File: src/rtl/i2c_seq_pkg.sv
// rtl/i2c_seq_pkg.sv - shared FSM state and command types for the I2C command sequencer
package i2c_seq_pkg;

  typedef enum logic [1:0] {
    ST_IDLE      = 2'd0,
    ST_ISSUE     = 2'd1,
    ST_WAIT_BUSY = 2'd2,
    ST_WAIT_DONE = 2'd3
  } seq_state_e;

  typedef struct packed {
    logic [7:0] reg_addr;
    logic [7:0] data;
  } i2c_cmd_t;

  localparam int CMD_W = $bits(i2c_cmd_t);

endpackage

File: src/rtl/i2c_cmd_fifo.sv
// rtl/i2c_cmd_fifo.sv - power-of-two command FIFO with occupancy count
module i2c_cmd_fifo
  import i2c_seq_pkg::*;
#(
  parameter int DEPTH = 4,
  parameter int WIDTH = CMD_W
) (
  input  logic                     clk_i,
  input  logic                     rst_ni,
  input  logic                     push_i,
  input  logic [WIDTH-1:0]         wdata_i,
  input  logic                     pop_i,
  output logic [WIDTH-1:0]         rdata_o,
  output logic                     full_o,
  output logic                     empty_o,
  output logic [$clog2(DEPTH):0]   level_o
);

  localparam int AW = $clog2(DEPTH);
  localparam int LW = AW + 1;

  logic [WIDTH-1:0] mem_q [DEPTH];
  logic [AW-1:0]    wr_ptr_q, wr_ptr_d;
  logic [AW-1:0]    rd_ptr_q, rd_ptr_d;
  logic [LW-1:0]    level_q, level_d;
  logic             do_push, do_pop;

  assign full_o  = (level_q == LW'(DEPTH));
  assign empty_o = (level_q == '0);

  // Full is judged on the registered level, so a same-cycle pop never makes room.
  assign do_push = push_i && !full_o;
  assign do_pop  = pop_i && !empty_o;

  always_comb begin
    wr_ptr_d = wr_ptr_q;
    rd_ptr_d = rd_ptr_q;
    level_d  = level_q;
    if (do_push) wr_ptr_d = wr_ptr_q + AW'(1);
    if (do_pop)  rd_ptr_d = rd_ptr_q + AW'(1);
    case ({do_push, do_pop})
      2'b10:   level_d = level_q + LW'(1);
      2'b01:   level_d = level_q - LW'(1);
      default: level_d = level_q;
    endcase
  end

  always_ff @(posedge clk_i or negedge rst_ni) begin
    if (!rst_ni) begin
      wr_ptr_q <= '0;
      rd_ptr_q <= '0;
      level_q  <= '0;
    end else begin
      wr_ptr_q <= wr_ptr_d;
      rd_ptr_q <= rd_ptr_d;
      level_q  <= level_d;
    end
  end

  always_ff @(posedge clk_i) begin
    if (do_push) mem_q[wr_ptr_q] <= wdata_i;
  end

  assign rdata_o = mem_q[rd_ptr_q];
  assign level_o = level_q;

endmodule

File: src/rtl/i2c_cmd_sequencer.sv
// rtl/i2c_cmd_sequencer.sv - queues register writes and hands them one at a time to an I2C controller
// Optional transaction counter output txn_count_o when I2C_SEQ_STATS_EN is defined.
module i2c_cmd_sequencer
  import i2c_seq_pkg::*;
#(
  parameter int         DEPTH    = 4,
  parameter logic [6:0] DEV_ADDR = 7'h40
) (
  input  logic                   clk_i,
  input  logic                   rst_ni,
  input  logic                   cmd_valid_i,
  output logic                   cmd_ready_o,
  input  logic [7:0]             cmd_reg_i,
  input  logic [7:0]             cmd_data_i,
  output logic [6:0]             ctl_address_o,
  output logic                   ctl_rw_o,
  output logic [7:0]             ctl_register_o,
  output logic [7:0]             ctl_data_o,
  output logic                   ctl_execute_o,
  input  logic                   ctl_busy_i,
  output logic [$clog2(DEPTH):0] level_o,
  output logic                   idle_o,
  output logic                   done_o
`ifdef I2C_SEQ_STATS_EN
  ,
  output logic [15:0]            txn_count_o
`endif
);

  seq_state_e state_q, state_d;
  i2c_cmd_t   cmd_in, fifo_head;
  i2c_cmd_t   active_q, active_d;
  logic       fifo_full, fifo_empty, fifo_pop;
  logic       execute, done;

  assign cmd_in = i2c_cmd_t'({cmd_reg_i, cmd_data_i});

  i2c_cmd_fifo #(
    .DEPTH (DEPTH),
    .WIDTH (CMD_W)
  ) u_fifo (
    .clk_i   (clk_i),
    .rst_ni  (rst_ni),
    .push_i  (cmd_valid_i),
    .wdata_i (cmd_in),
    .pop_i   (fifo_pop),
    .rdata_o (fifo_head),
    .full_o  (fifo_full),
    .empty_o (fifo_empty),
    .level_o (level_o)
  );

  assign cmd_ready_o = !fifo_full;

  // done is Mealy on busy falling so the IDLE pop cycle keeps execute two cycles behind it.
  always_comb begin
    state_d  = state_q;
    active_d = active_q;
    fifo_pop = 1'b0;
    execute  = 1'b0;
    done     = 1'b0;
    case (state_q)
      ST_IDLE: begin
        if (!fifo_empty) begin
          fifo_pop = 1'b1;
          active_d = fifo_head;
          state_d  = ST_ISSUE;
        end
      end
      ST_ISSUE: begin
        execute = 1'b1;
        state_d = ST_WAIT_BUSY;
      end
      ST_WAIT_BUSY: begin
        if (ctl_busy_i) state_d = ST_WAIT_DONE;
      end
      ST_WAIT_DONE: begin
        if (!ctl_busy_i) begin
          done    = 1'b1;
          state_d = ST_IDLE;
        end
      end
      default: state_d = ST_IDLE;
    endcase
  end

  always_ff @(posedge clk_i or negedge rst_ni) begin
    if (!rst_ni) begin
      state_q  <= ST_IDLE;
      active_q <= '0;
    end else begin
      state_q  <= state_d;
      active_q <= active_d;
    end
  end

  assign ctl_address_o  = DEV_ADDR;
  assign ctl_rw_o       = 1'b0;
  assign ctl_register_o = active_q.reg_addr;
  assign ctl_data_o     = active_q.data;
  assign ctl_execute_o  = execute;
  assign done_o         = done;
  assign idle_o         = fifo_empty && (state_q == ST_IDLE);

`ifdef I2C_SEQ_STATS_EN
  logic [15:0] txn_count_q, txn_count_d;

  assign txn_count_d = done ? txn_count_q + 16'd1 : txn_count_q;

  always_ff @(posedge clk_i or negedge rst_ni) begin
    if (!rst_ni) txn_count_q <= '0;
    else         txn_count_q <= txn_count_d;
  end

  assign txn_count_o = txn_count_q;
`endif

endmodule

File: config.mk
export PLATFORM = ihp-sg13g2
export DESIGN_NAME = i2c_cmd_sequencer
export DESIGN_NICKNAME = d
export VERILOG_FILES = /design/src/rtl/i2c_seq_pkg.sv /design/src/rtl/i2c_cmd_fifo.sv /design/src/rtl/i2c_cmd_sequencer.sv
export SDC_FILE = /design/constraint.sdc
export NUM_CORES = 1
export LEC_CHECK = 0
export BUFFER_PORTS_ARGS = -buffer_cell sg13g2_buf_2
export CORE_UTILIZATION = 50
export CTS_BUF_LIST = sg13g2_buf_2
export CTS_CLUSTER_DIAMETER = 60
export DETAILED_ROUTE_END_ITERATION = 8
export PLACE_DENSITY = 0.78
export SETUP_SLACK_MARGIN = 0.3
export SYNTH_ARGS = -nofsm -noshare
export SYNTH_HDL_FRONTEND = slang
export SYNTH_SLANG_ARGS = --single-unit
File: constraint.sdc
create_clock -name clk_i -period 1.4 [get_ports clk_i]
set_input_delay 0.07 -clock clk_i [delete_from_list [all_inputs] [get_ports clk_i]]
set_output_delay 0.07 -clock clk_i [all_outputs]
set_load 0.05 [all_outputs]
# Yosys cells after proc, flatten, opt, wreduce, memory -nomap -nowiden
# Memories as Yosys holds them, arrays and structs flattened. A register that Yosys moved wholly into a read port is not among the register bits.
# Index checks and enable logic that the tools add are counted.
[word_totals]
reg_bits = 9
mem_bits_rw = 64
output_inout_bits = 31
memories = 1
[memory_table]
columns = ["name", "words", "word_bits", "rd", "rd_clocked_by_memory_dff", "write_ports", "line_no", "source"]
rows = [
  ["u_fifo.mem_q", 4, 16, 1, 1, 1, "i2c_cmd_fifo.sv:22", "logic [WIDTH-1:0] mem_q [DEPTH];"],
]
[op_classes]
add_sub_neg = 4
n_eq_ne = 9
muxes = 12
bitwise = 1
reduce_logical = 11
[op_table]
columns = ["cell", "count"]
rows = [
  ["case mux 2 bit (4 select lines)", 1],
  ["2-to-1 mux 1 bit", 7],
  ["== test 2 bit, second input constant", 3],
  ["2-to-1 mux 2 bit", 3],
  ["inequality test 2 bit, second input constant", 3],
  ["case mux 3 bit (2 select lines)", 1],
  ["adder 2 x 1 -> 2 bit, second input constant", 2],
  ["== test 2 x 1 -> 1 bit, second input constant", 2],
  ["adder 3 x 1 -> 3 bit, second input constant", 1],
  ["== test 3 bit, second input constant", 1],
  ["logical AND 1 bit", 3],
  ["zero test 1 bit", 3],
  ["zero test 3 bit", 1],
  ["AND reduction 3 bit", 1],
  ["subtractor 3 x 1 -> 3 bit, second input constant", 1],
  ["zero test 2 bit", 1],
  ["AND reduction 2 bit", 1],
  ["nonzero test 2 bit", 1],
  ["inverter 1 bit", 1],
]

# Logic depth before layout (Yosys ltp)
# Gate-level depths: netlist of the first run.
[depth]
depth_word = 6
ltp_mapped = 7
mapped_depth_nobuf = 4

# By module
# Synthesis of the first run repeated with hierarchy kept, for this count alone.
[unflattened]
cells_unflattened = 258
hier_area_um2 = 7281.2
[by_module_without_submodules]
columns = ["module", "instances", "cells_each", "area_per_inst_um2", "seq_area_each_um2"]
rows = [
  ["i2c_cmd_fifo", 1, 203, 5866.0, 3478.2],
  ["i2c_cmd_sequencer", 1, 55, 1415.2, 881.8],
]

# Least setup slack after synthesis of the first run
# Ideal clock, no wire load.
[synth_timing]
kind = "flip-flop to flip-flop"
from = "reg u_fifo.level_q[0], in the netlist u_fifo.level_o[0]"
to = "mem u_fifo.mem_q[0][10] in the netlist's numbering"
setup_time_ps = 122
t_arrival_ps = 1202
t_required_ps = 1278
slack_ps = 77
stages_incl_launch_ff = 6
synth_period_minus_slack_ps = 1323
cell_sequence = "dfrbpq_1 > nand2b_2 > o21ai_1 > nor3_2 > buf_8 > mux2_1"
[synth_via]
elab_chain_cells = 5
[synth_rtl]
columns = ["element", "line_no", "source"]
rows = [
  ["from (decl)", "i2c_cmd_fifo.sv:25", "logic [LW-1:0] level_q, level_d;"],
  ["from (signal assigned)", "i2c_cmd_fifo.sv:56", "level_q <= level_d;"],
  ["== test 3 bit", "i2c_cmd_fifo.sv:28", "assign full_o = (level_q == LW'(DEPTH));"],
  ["zero test 1 bit", "i2c_cmd_fifo.sv:32", "assign do_push = push_i && !full_o;"],
  ["logical AND 1 bit", "i2c_cmd_fifo.sv:32", ""],
  ["2-to-1 mux 1 bit", "i2c_cmd_fifo.sv:61", "if (do_push) mem_q[wr_ptr_q] <= wdata_i;"],
  ["2-to-1 mux 1 bit (implied by the code)", "i2c_cmd_fifo.sv:61", ""],
  ["to (decl)", "i2c_cmd_fifo.sv:22", ""],
]
# No other way between the ends.

# Worst setup path after layout of the first run
[layout_timing]
from = "reg u_fifo.level_q[2], in the netlist u_fifo.level_o[2]"
to = "mem u_fifo.mem_q[2][7] in the netlist's numbering"
# Same word-level chain as after synthesis.

==> impl_metrics.env, run 1 <==
export IMPL_synthTopCellsByArea="dfrbpq_1 61%, mux2_1 17%, mux4_1 8.5%, mux2_2 3.3%, buf_1 1.1%"
export IMPL_powerDensity_mw_per_mm2=1120
export IMPL_max_slew_margin=0.894
export IMPL_finalCriticalPeriod_ns=1.14
export IMPL_io_pins=51
export IMPL_clock_root_buffer="buf_2"
export IMPL_hold_start="cmd_valid_i"
export IMPL_first_pass_iters=4
export IMPL_irDropWorstVdd_mv=8.82
export IMPL_ant_nets=0
export IMPL_drv_fanout=1
export IMPL_die_w_um=155
export IMPL_cp_start_kind="register"
export IMPL_routed_via_density=5.61
export IMPL_rows=31
export IMPL_antenna_found_initial=0
export IMPL_tightest_slew_ns=0.267
export IMPL_cap_violations=0
export IMPL_ys_types=33
export IMPL_violations="max-fanout violations"
export IMPL_leakage_uw=0.397
export IMPL_num_vias=2347
export IMPL_wl_metal2_um=6320
export IMPL_wirelength_um=11400
export IMPL_wl_metal4_um=165
export IMPL_rr_worst_depth=6
export IMPL_grt_use_total=0.0675
export IMPL_timing_final_crit_share=0.813
export IMPL_syn_area_mm2=0.00719
export IMPL_numPortBuffers=42
export IMPL_drt_iter0_drc=114
export IMPL_layout_common_cells="85 x dfrbpq_1, 69 x mux2_1, 69 x buf_2"
export IMPL_cts_sinks=89
export IMPL_cp_arrival_ns=1.35
export IMPL_critPathSlowestCell="dfrbpq_2"
export IMPL_tapCellCount=0
export IMPL_utilization=0.621
export IMPL_r2r_end="u_fifo.mem_q[2][7]"
export IMPL_dr_wl_metal3_um=4900
export IMPL_path_delay_family="flip-flops"
export IMPL_timing_fmax_mhz=879
export IMPL_cts_tree="built"
export IMPL_worstSetupPathType="register to register"
export IMPL_worstPathRequired_ns=1.61
export IMPL_gp_congestion=0.472
export IMPL_synth_seq_cells=89
export IMPL_htree_num_levels=4
export IMPL_finalMaxSlewViolations=0
export IMPL_yosys_area_top_type="dfrbpq_1"
export IMPL_cts_max_path_buffers=2
export IMPL_hold_viol=0
export IMPL_diodes=0
export IMPL_outcome="finished with violations"
export IMPL_drc=0
export IMPL_crit_buf_inv=2
export IMPL_whs_path_depth=4
export IMPL_die_area_mm2=0.0240
export IMPL_grt_max_degree=17
export IMPL_placeableCoreArea_mm2=0.0140
export IMPL_grt_pass1_wl_um=17800
export IMPL_critical_path_depth=6
export IMPL_cp_max_fo=8
export IMPL_cts_buffers=17
export IMPL_avgSynthCellArea_um2=28.5
export IMPL_grt_pass1_vias=2565
export IMPL_cts_clk_slew_worst_paths_ns=0.07
export IMPL_start_util=0.513
export IMPL_grt_overflow_total=0
export IMPL_syn_inst=252
export IMPL_syn2layout_area_growth_pct=20.9
export IMPL_cp_cell_sequence="nand2b_2 > o21ai_1 > nor3_2 > buf_2 > buf_8 > mux2_1"
export IMPL_dieHeight_um=155
export IMPL_hp_class="primary input to register"
export IMPL_synth_ff_type="dfrbpq_1"
export IMPL_wire_per_inst_um=27.2
export IMPL_final_common_cell="dfrbpq_1"
export IMPL_skew_ns=0.00980
export IMPL_place_detailed_hpwl_um=8330
export IMPL_yosysWarnings=1
export IMPL_drive_gt1_frac=0.246
export IMPL_rsz0062_at_grt="yes"
export IMPL_synth_top_area_share=0.606
export IMPL_reg2reg_slack_ns=0.26
export IMPL_r2r_start="u_fifo.level_o[2]"
export IMPL_yosysSeqAreaShare=0.606
export IMPL_endpoint_kind="register"
export IMPL_hold_path_end="u_fifo.wr_ptr_q[0]"
export IMPL_tns_ns=0
export IMPL_slowest_delay_ns=0.25
export IMPL_clk_latency_ns=0.34
export IMPL_setup_violations=0
export IMPL_fin_nets=433
sequential cells by signal, summed over array words and instances (netlist names):
| register | count |
|---|---|
| u_fifo.rd_ptr_q | 2 |
| state_q | 2 |
| ctl_data_o | 8 |
| u_fifo.wr_ptr_q | 2 |
| u_fifo.mem_q | 64 |
| ctl_register_o | 8 |
| u_fifo.level_o | 3 |
cell usage after synthesis, types with 2 or more instances:
library cell and n:
buf_8 3, mux2_2 12, nor2_1 5, o21ai_1 5, mux2_1 69, buf_2 4
nand3_1 2, a21o_1 2, and2_1 4, or2_1 2, nor3_2 2, nand2_1 2
buf_4 3, mux4_1 16, xnor2_1 4, dfrbpq_1 89, inv_1 2, buf_1 11
worst max-delay path by stage:
| stage | from | endpoint | slack (ns) |
|---|---|---|---|
| 2_1_floorplan | u_fifo.level_o[0] | u_fifo.mem_q[0][10] | 0.18 |
| 4_1_cts | state_q[1] | ctl_data_o[5] | 0.27 |
| 6_report | u_fifo.level_o[2] | u_fifo.mem_q[2][7] | 0.26 |
| 3_5_place_dp | u_fifo.level_o[0] | u_fifo.mem_q[3][13] | 0.22 |
| 5_1_grt | u_fifo.level_o[2] | u_fifo.mem_q[2][7] | 0.20 |
| 3_3_place_gp | u_fifo.level_o[0] | u_fifo.mem_q[3][6] | 0.27 |
repair_timing:
item                       CTS  global route
hold buffers                18             0
pin swaps                    3             6
hold endpoints to repair    67             0
setup buffers                4             8
gates resized for setup     12            14
setup endpoints to repair   79            69
per-layer routing:
layer | global-route usage | share of wire | up-vias
Metal1 | - | - | 1246
Metal4 | 0 | 0.014 | 0
Metal2 | 0.171 | 0.56 | 1059
Metal3 | 0.106 | 0.43 | 42
Metal5 | 0 | 0 | -
power breakdown:
group / internal (uW) / total [uW] / switching (uW)
clock: 252 / 780 / 528
combinational: 1890 / 3260 / 1380
sequential: 5180 / 5700 / 514
total: 7320 / 9740 / 2420
logic make-up (layout without fill, tap and decap cells):
group                     count (synthesis)  in the layout  share of synthesized area
muxes                                    97             97                      0.292
DFF                                      89             89                      0.606
and+or+nand+nor                          27             27                     0.0376
buffers and inverters                    24            120                     0.0399
AOI/OAI and AO/OA                         8              8                     0.0119
xor gates and xnor gates                  5              5                     0.0101
other                                     2             72                    0.00202
through the flow:
step / instances / power [uW] / area [um2] / hold WS, ns / worst slack, ns
after global routing: 418 / 10200 / 8700 / 0.0888 / 0.204
after global placement: 364 / 8750 / 7990 / 0.271 / 0.270
final: 418 / 9740 / 8700 / 0.137 / 0.262
after CTS: 410 / 9700 / 8560 / 0.0175 / 0.267
after detailed placement: 364 / 8850 / 7990 / 0.278 / 0.215
after floorplan: 322 / 8220 / 7740 / 0.167 / 0.177
worst min-delay path, stage by stage:
cell,delay [ns]
buf_2,0.07
o21ai_1,0.10
buf_1,0.11
xnor2_1,0.08
layout make-up:
cell class                 instances  area, um2
multi-input combinational        137       2540
timing repair buffer              94       1060
tie                               72        523
fill                             645       5310
inverter                           2       10.9
sequential                        89       4370
clock inverter                     7       38.1
clock buffer                      17        154
(Power assumes the default switching activity.)
==> inputs of run 2 (changes only) <==
--- a/config.mk
+++ b/config.mk
@@ -5,12 +5,13 @@
 export SDC_FILE = /design/constraint.sdc
 export NUM_CORES = 1
 export LEC_CHECK = 0
+export ABC_AREA = 1
 export BUFFER_PORTS_ARGS = -buffer_cell sg13g2_buf_2
 export CORE_UTILIZATION = 50
 export CTS_BUF_LIST = sg13g2_buf_2
 export CTS_CLUSTER_DIAMETER = 60
 export DETAILED_ROUTE_END_ITERATION = 8
-export PLACE_DENSITY = 0.78
+export PLACE_DENSITY = 0.8
 export SETUP_SLACK_MARGIN = 0.3
 export SYNTH_ARGS = -nofsm -noshare
 export SYNTH_HDL_FRONTEND = slang
==> constraint.sdc (replaced) <==
create_clock -name clk_i -period 1 [get_ports clk_i]
set_input_delay 0.05 -clock clk_i [delete_from_list [all_inputs] [get_ports clk_i]]
set_output_delay 0.05 -clock clk_i [all_outputs]
set_load 0.05 [all_outputs]
==> run 2 against run 1 <==
The run ends with max-fanout violations, negative setup slack unresolved. Largest cell class unchanged. Hold slack got worse by 0.062 ns. Combinational power increased by 120%. Final cell count is 64% higher. Register-to-register slack worse by 0.36 ns. Critical path type unchanged. Synthesized cell count up 84%. Largest power group unchanged. Critical endpoint is now u_fifo.level_o[2]. Die area increased by 2.3%. Core utilization is 14 points higher. First-iteration DRC count grew to 3.6 times the previous value. Sequential power increased by 38%. Sequential share of layout area shrank 9.8 points.
==> impl_metrics.env, run 2 <==
export IMPL_outcome="finished with violations"
export IMPL_violations="max-fanout violations, negative setup slack"
export IMPL_crit_path_frequent_cell="nand2_2"
export IMPL_rows=31
export IMPL_synth_compound_area_frac=0.187
export IMPL_routed_via_density=6.05
export IMPL_fin_area_mm2=0.0109
export IMPL_synthTopCellsByArea="dfrbpq_1 59%, o21ai_1 16%, nand2_1 8.7%, inv_1 4.3%, a21oi_1 2.6%"
export IMPL_pwr_share_clk=0.082
export IMPL_antenna_found_initial=0
export IMPL_dieHeight_um=157
export IMPL_cp_cell_sequence="nor2_2 > nand2_2 > nand2_2 > buf_2 > buf_8 > nand2_2 > nand2_1 > nand2_1 > a21oi_1"
export IMPL_timing_final_crit_share=1.10
export IMPL_endpoint_kind="register"
export IMPL_diodes=0
export IMPL_cap_violations=0
export IMPL_leakage_uw=0.334
export IMPL_switching_share=0.329
export IMPL_rr_worst_depth=9
export IMPL_hp_class="primary input to register"
export IMPL_start_util=0.521
export IMPL_r2r_start="u_fifo.level_o[0]"
export IMPL_syn2layout_area_growth_pct=46.9
export IMPL_r2r_end="u_fifo.level_o[2]"
export IMPL_yosys_top_cells_count="129 x o21ai_1, 89 x dfrbpq_1, 89 x nand2_1"
export IMPL_final_common_cell="o21ai_1"
export IMPL_wirelength_um=19200
export IMPL_powerDensity_mw_per_mm2=1510
export IMPL_layout_common_cells="129 x o21ai_1, 67 x dfrbpq_1, 65 x tiehi"
export IMPL_synth_comb_area_leader="compound AO/OA/AOI/OAI gates"
export IMPL_post_place_ws_ns=-0.0694
export IMPL_placed_area_mm2=0.00858
export IMPL_avgSynthCellArea_um2=16.0
export IMPL_seqPwrFrac=0.480
export IMPL_clock_root_buffer="buf_2"
export IMPL_fin_nets=691
export IMPL_cts_buffers=17
export IMPL_ys_types=21
export IMPL_hold_viol=0
export IMPL_p_switching_uw=5400
export IMPL_skew_ns=0.0243
export IMPL_yosysWarnings=1
export IMPL_die_area_mm2=0.0246
export IMPL_rsz0062_at_grt="yes"
export IMPL_synth_seq_cells=89
export IMPL_tapCellCount=0
export IMPL_synth_xor_area_share=0.00980
export IMPL_irDropWorstVdd_mv=22.2
export IMPL_top_register="u_fifo.mem_q"
export IMPL_yosysMostFrequentCell="o21ai_1"
export IMPL_cts_tree="built"
export IMPL_grt_max_degree=17
export IMPL_setup_violations=63
export IMPL_place_detailed_hpwl_um=9870
export IMPL_slowest_delay_ns=0.22
export IMPL_cts_sinks=89
export IMPL_layout_setup_ws_ns=-0.0981
export IMPL_grt_pass1_vias=3710
export IMPL_synth_top_area_share=0.589
export IMPL_max_slew_margin=0.905
export IMPL_drv_fanout=1
export IMPL_syn_area_mm2=0.00741
export IMPL_utilization=0.765
export IMPL_gp_congestion=0.465
export IMPL_numPortBuffers=42
export IMPL_largest_register_ffs=64
export IMPL_io_pins=51
export IMPL_htree_num_levels=4
export IMPL_critPathSlowestCell="dfrbpq_2"
export IMPL_whs_path_depth=5
export IMPL_tightest_slew_ns=0.238
export IMPL_wire_per_inst_um=28.0
export IMPL_placeableCoreArea_mm2=0.0142
export IMPL_num_vias=4139
export IMPL_worstPathRequired_ns=1.22
export IMPL_muxShareOfSynthArea=0
export IMPL_yosys_area_share_simple=0.124
export IMPL_finalMaxSlewViolations=0
export IMPL_syn_inst=464
export IMPL_cp_max_fo=4
export IMPL_drive_gt1_frac=0.319
export IMPL_timing_fmax_mhz=911
export IMPL_ant_nets=0
export IMPL_worstSetupPathType="register to register"
export IMPL_hold_path_end="u_fifo.wr_ptr_q[0]"
export IMPL_hold_start="cmd_valid_i"
export IMPL_drc=0
export IMPL_yosys_area_top_type="dfrbpq_1"
export IMPL_grt_overflow_total=0
export IMPL_die_w_um=157
export IMPL_reg2reg_slack_ns=-0.1
export IMPL_synth_ff_type="dfrbpq_1"
export IMPL_intPower_uw=11000
export IMPL_cp_start_kind="register"
export IMPL_grt_pass1_wl_um=23900
export IMPL_combPwrFrac=0.437
export IMPL_cp_arrival_ns=1.32
export IMPL_cts_max_path_buffers=2
export IMPL_first_pass_iters=4
export IMPL_finalCriticalPeriod_ns=1.10
export IMPL_cts_clk_slew_worst_paths_ns=0.09
export IMPL_yosysSeqAreaShare=0.589
export IMPL_drt_iter0_drc=410
export IMPL_grt_use_total=0.0863
export IMPL_clk_latency_ns=0.36
run 2: changes by cell type after synthesis, moves of 12 or more:
cell,change
inv_1,+56
mux2_1,-69
mux4_1,-16
nand2_1,+87
nor2_1,+16
o21ai_1,+124
mux2_2,-12
a21oi_1,+21
run 2: worst max-delay path, delay by kind of cell, from the launching register on:
| kind | cells | cell delay [ns] |
|---|---|---|
| flops | 1 | 0.22 |
| simple gates | 6 | 0.51 |
| buf+inv | 2 | 0.16 |
| compound gates | 1 | 0.07 |
run 2: cell families after synthesis:
logic type | Yosys count
compound gates | 152
xor+xnor | 5
buf+inv | 94
flops | 89
other cells | 2
simple gates | 122
run 2: repair_timing:
item                                    CTS  global route
endpoints found under the setup margin  111           112
hold endpoints to repair                 67             4
gates resized for setup                 135            71
setup buffers                            26            14
pin swaps                                12            13
hold buffers                             17             1
run 2: routing by layer:
layer | share of wire | track usage | vias up | routed length (um)
Metal5 | 0.0013 | 0 | - | 25
Metal1 | - | - | 1915 | -
Metal3 | 0.37 | 0.125 | 251 | 7170
Metal2 | 0.53 | 0.232 | 1967 | 10200
Metal4 | 0.090 | 0 | 6 | 1720
run 2: worst max path at each step:
stage                       from                   to  slack, ns  depth (start not counted)
6_report       u_fifo.level_o[0]    u_fifo.level_o[2]       -0.1                          9
5_1_grt        u_fifo.level_o[0]    u_fifo.level_o[2]      -0.15                          9
4_1_cts        u_fifo.level_o[0]  u_fifo.mem_q[3][11]       0.03                          9
3_5_place_dp   u_fifo.level_o[1]   u_fifo.mem_q[3][9]      -0.07                          7
3_3_place_gp   u_fifo.level_o[1]   u_fifo.mem_q[3][9]      -0.02                          7
2_1_floorplan  u_fifo.level_o[0]   u_fifo.mem_q[1][0]      -0.11                          8
run 2: area by class of cell:
cell class / count / area [um2]
clock buffers: 25 / 227
clock inverters: 7 / 38.1
fillers: 481 / 3350
inverters: 59 / 350
multi-input cells: 279 / 2590
flip-flops and latches: 89 / 4400
tie cells: 72 / 523
repair buffers: 153 / 2750
run 2: power groups by stage:
stage          logic (uW)  registers (uW)  clock network, uW
2_1_floorplan        2560            8050                  0
3_3_place_gp         4250            7650                  0
3_5_place_dp         4400            7700                  0
4_1_cts              5890            7740               1290
5_1_grt              7630            7970               1480
6_report             7180            7890               1350
run 2: stage by stage:
stage / hold WS [ns] / setup TNS, ns / power [uW] / cells
finish: 0.0746 / -2.32 / 16400 / 684
global route: 0.0324 / -5.53 / 17100 / 684
floorplan: 0.147 / -3.44 / 10600 / 534
CTS: -0.0501 / 0 / 14900 / 669
global placement: 0.259 / -0.0420 / 11900 / 594
detailed placement: 0.262 / -1.47 / 12100 / 594
==> inputs of run 3 (changes only) <==
--- a/config.mk
+++ b/config.mk
@@ -7,11 +7,13 @@
 export LEC_CHECK = 0
 export ABC_AREA = 1
 export BUFFER_PORTS_ARGS = -buffer_cell sg13g2_buf_2
+export CELL_PAD_IN_SITES_DETAIL_PLACEMENT = 1
+export CELL_PAD_IN_SITES_GLOBAL_PLACEMENT = 1
 export CORE_UTILIZATION = 50
 export CTS_BUF_LIST = sg13g2_buf_2
 export CTS_CLUSTER_DIAMETER = 60
 export DETAILED_ROUTE_END_ITERATION = 8
-export PLACE_DENSITY = 0.8
+export PLACE_DENSITY = 0.93
 export SETUP_SLACK_MARGIN = 0.3
 export SYNTH_ARGS = -nofsm -noshare
 export SYNTH_HDL_FRONTEND = slang
==> constraint.sdc (replaced) <==
create_clock -name clk_i -period 1.43 [get_ports clk_i]
set_input_delay 0.0715 -clock clk_i [delete_from_list [all_inputs] [get_ports clk_i]]
set_output_delay 0.0715 -clock clk_i [all_outputs]
set_load 0.05 [all_outputs]
==> run 3 against run 2 <==
The run ends with max-fanout violations unresolved. Largest cell class unchanged. Critical path type unchanged. Power shrank 39%. Highest routed layer unchanged. Critical path depth shrank 2. Clock skew shrank 0.011 ns.
==> impl_metrics.env, run 3 (synthesis gave the netlist of run 2 again) <==
export IMPL_cts_buffers=17
export IMPL_htree_num_levels=4
export IMPL_grt_use_total=0.103
export IMPL_fin_nets=672
export IMPL_worstSetupPathType="register to register"
export IMPL_cp_max_fo=8
export IMPL_gp_congestion=0.464
export IMPL_finalMaxSlewViolations=0
export IMPL_die_area_mm2=0.0246
export IMPL_die_w_um=157
export IMPL_final_common_cell="o21ai_1"
export IMPL_hold_viol=0
export IMPL_cap_violations=0
export IMPL_drive_gt1_frac=0.164
export IMPL_tns_ns=0
export IMPL_first_pass_iters=5
export IMPL_syn2layout_area_growth_pct=25.9
export IMPL_layout_common_cells="129 x o21ai_1, 84 x nand2_1, 84 x dfrbpq_1"
export IMPL_ant_nets=0
export IMPL_drc=0
export IMPL_outcome="finished with violations"
export IMPL_cp_arrival_ns=1.44
export IMPL_antenna_found_initial=0
export IMPL_setup_violations=0
export IMPL_power_uw=9960
export IMPL_cts_sinks=89
export IMPL_tightest_slew_ns=0.255
export IMPL_endpoint_kind="register"
export IMPL_grt_pass1_wl_um=27900
export IMPL_skew_ns=0.0133
export IMPL_violations="max-fanout violations"
export IMPL_drt_iter0_drc=390
export IMPL_largest_register_ffs=64
export IMPL_multi_input_area_mm2=0.00241
export IMPL_place_detailed_hpwl_um=11400
export IMPL_timing_fmax_mhz=809
export IMPL_cts_tree="built"
export IMPL_diodes=0
export IMPL_rows=31
export IMPL_num_vias=4116
export IMPL_tapCellCount=0
export IMPL_powerDensity_mw_per_mm2=1070
export IMPL_top_register="u_fifo.mem_q"
export IMPL_dieHeight_um=157
export IMPL_nFillCells=951
export IMPL_stdcell_count=657
export IMPL_drv_fanout=1
export IMPL_cts_max_path_buffers=2
export IMPL_grt_overflow_total=0
export IMPL_cts_clk_slew_worst_paths_ns=0.08
export IMPL_timing_final_crit_share=0.864
export IMPL_irDropWorstVdd_mv=20.8
export IMPL_finalCriticalPeriod_ns=1.24
export IMPL_clk_latency_ns=0.35
export IMPL_cp_start_kind="register"
export IMPL_routed_via_density=6.26
export IMPL_hp_class="primary input to register"
export IMPL_start_util=0.521
export IMPL_seq_area_mm2=0.00437
export IMPL_rsz0062_at_grt="yes"
export IMPL_wire_per_inst_um=31.9
export IMPL_placeableCoreArea_mm2=0.0142
export IMPL_worstPathRequired_ns=1.64
export IMPL_max_slew_margin=0.898
export IMPL_numPortBuffers=42
export IMPL_leakage_uw=0.280
export IMPL_grt_max_degree=17
export IMPL_io_pins=51
export IMPL_grt_pass1_vias=3946
export IMPL_wirelength_um=21000
export IMPL_clock_root_buffer="buf_2"
export IMPL_dp_cells=584
-- run 3: repair_timing --
action                                  CTS  global route
hold buffers                             19             0
pin swaps                                 6            12
setup buffers                             8            22
endpoints found under the setup margin   63            70
endpoints found under the hold margin    67             0
gates resized for setup                  11            46
-- run 3: cell type report --
class / count / share of cell area
multi-input combinational: 279 / 0.258
inverter: 59 / 0.0360
timing repair buffer: 134 / 0.161
sequential: 89 / 0.468
tie: 72 / 0.0560
clock inverter: 7 / 0.00409
clock buffer: 17 / 0.0165
-- run 3: report_power, final --
part | switching (uW) | internal (uW)
Combinational | 2440 | 1240
Sequential | 529 | 4920
Clock | 584 | 248
Total | 3550 | 6410
-- run 3: path summary, 6_finish.rpt --
kind | from | end | slack, ns | depth (start not counted)
max reg2reg | u_fifo.level_o[0] | u_fifo.mem_q[0][3] | 0.19 | 7
max | u_fifo.level_o[0] | u_fifo.mem_q[0][3] | 0.19 | 7
min reg2reg | u_fifo.mem_q[0][13] | u_fifo.mem_q[0][13] | 0.31 | 2
max in group asynchronous | rst_ni | ctl_register_o[5] | 0.67 | 4
min | ctl_busy_i | state_q[0] | 0.30 | 3
min in group asynchronous | rst_ni | ctl_data_o[1] | 0.33 | 2
-- run 3: routing by layer --
metal   part of all wire  global-route usage  vias up  routed length (um)
Metal2              0.53               0.277     1990               11200
Metal4             0.092             0.00649        6                1940
Metal1                 -                   -     1860                   -
Metal5            0.0033                   0        -                  69
Metal3              0.37               0.142      260                7770
-- run 3: metrics by stage --
stage / utilization / cell area (um2) / setup slack, ns / hold slack (ns)
3_3_place_gp: 0.584 / 8310 / 0.228 / 0.278
4_1_cts: 0.626 / 8910 / 0.305 / 0.278
5_1_grt: 0.655 / 9330 / 0.0921 / 0.254
3_5_place_dp: 0.584 / 8310 / 0.161 / 0.282
2_1_floorplan: - / 7920 / 0.310 / 0.169
6_report: 0.655 / 9330 / 0.194 / 0.300
-- run 3: critical path: stages (launching register included) --
cell	delay [ns]
dfrbpq_2	0.21
nor2_2	0.15
a21oi_2	0.14
nand3_1	0.11
buf_1	0.13
buf_4	0.15
nand2_1	0.12
o21ai_1	0.09
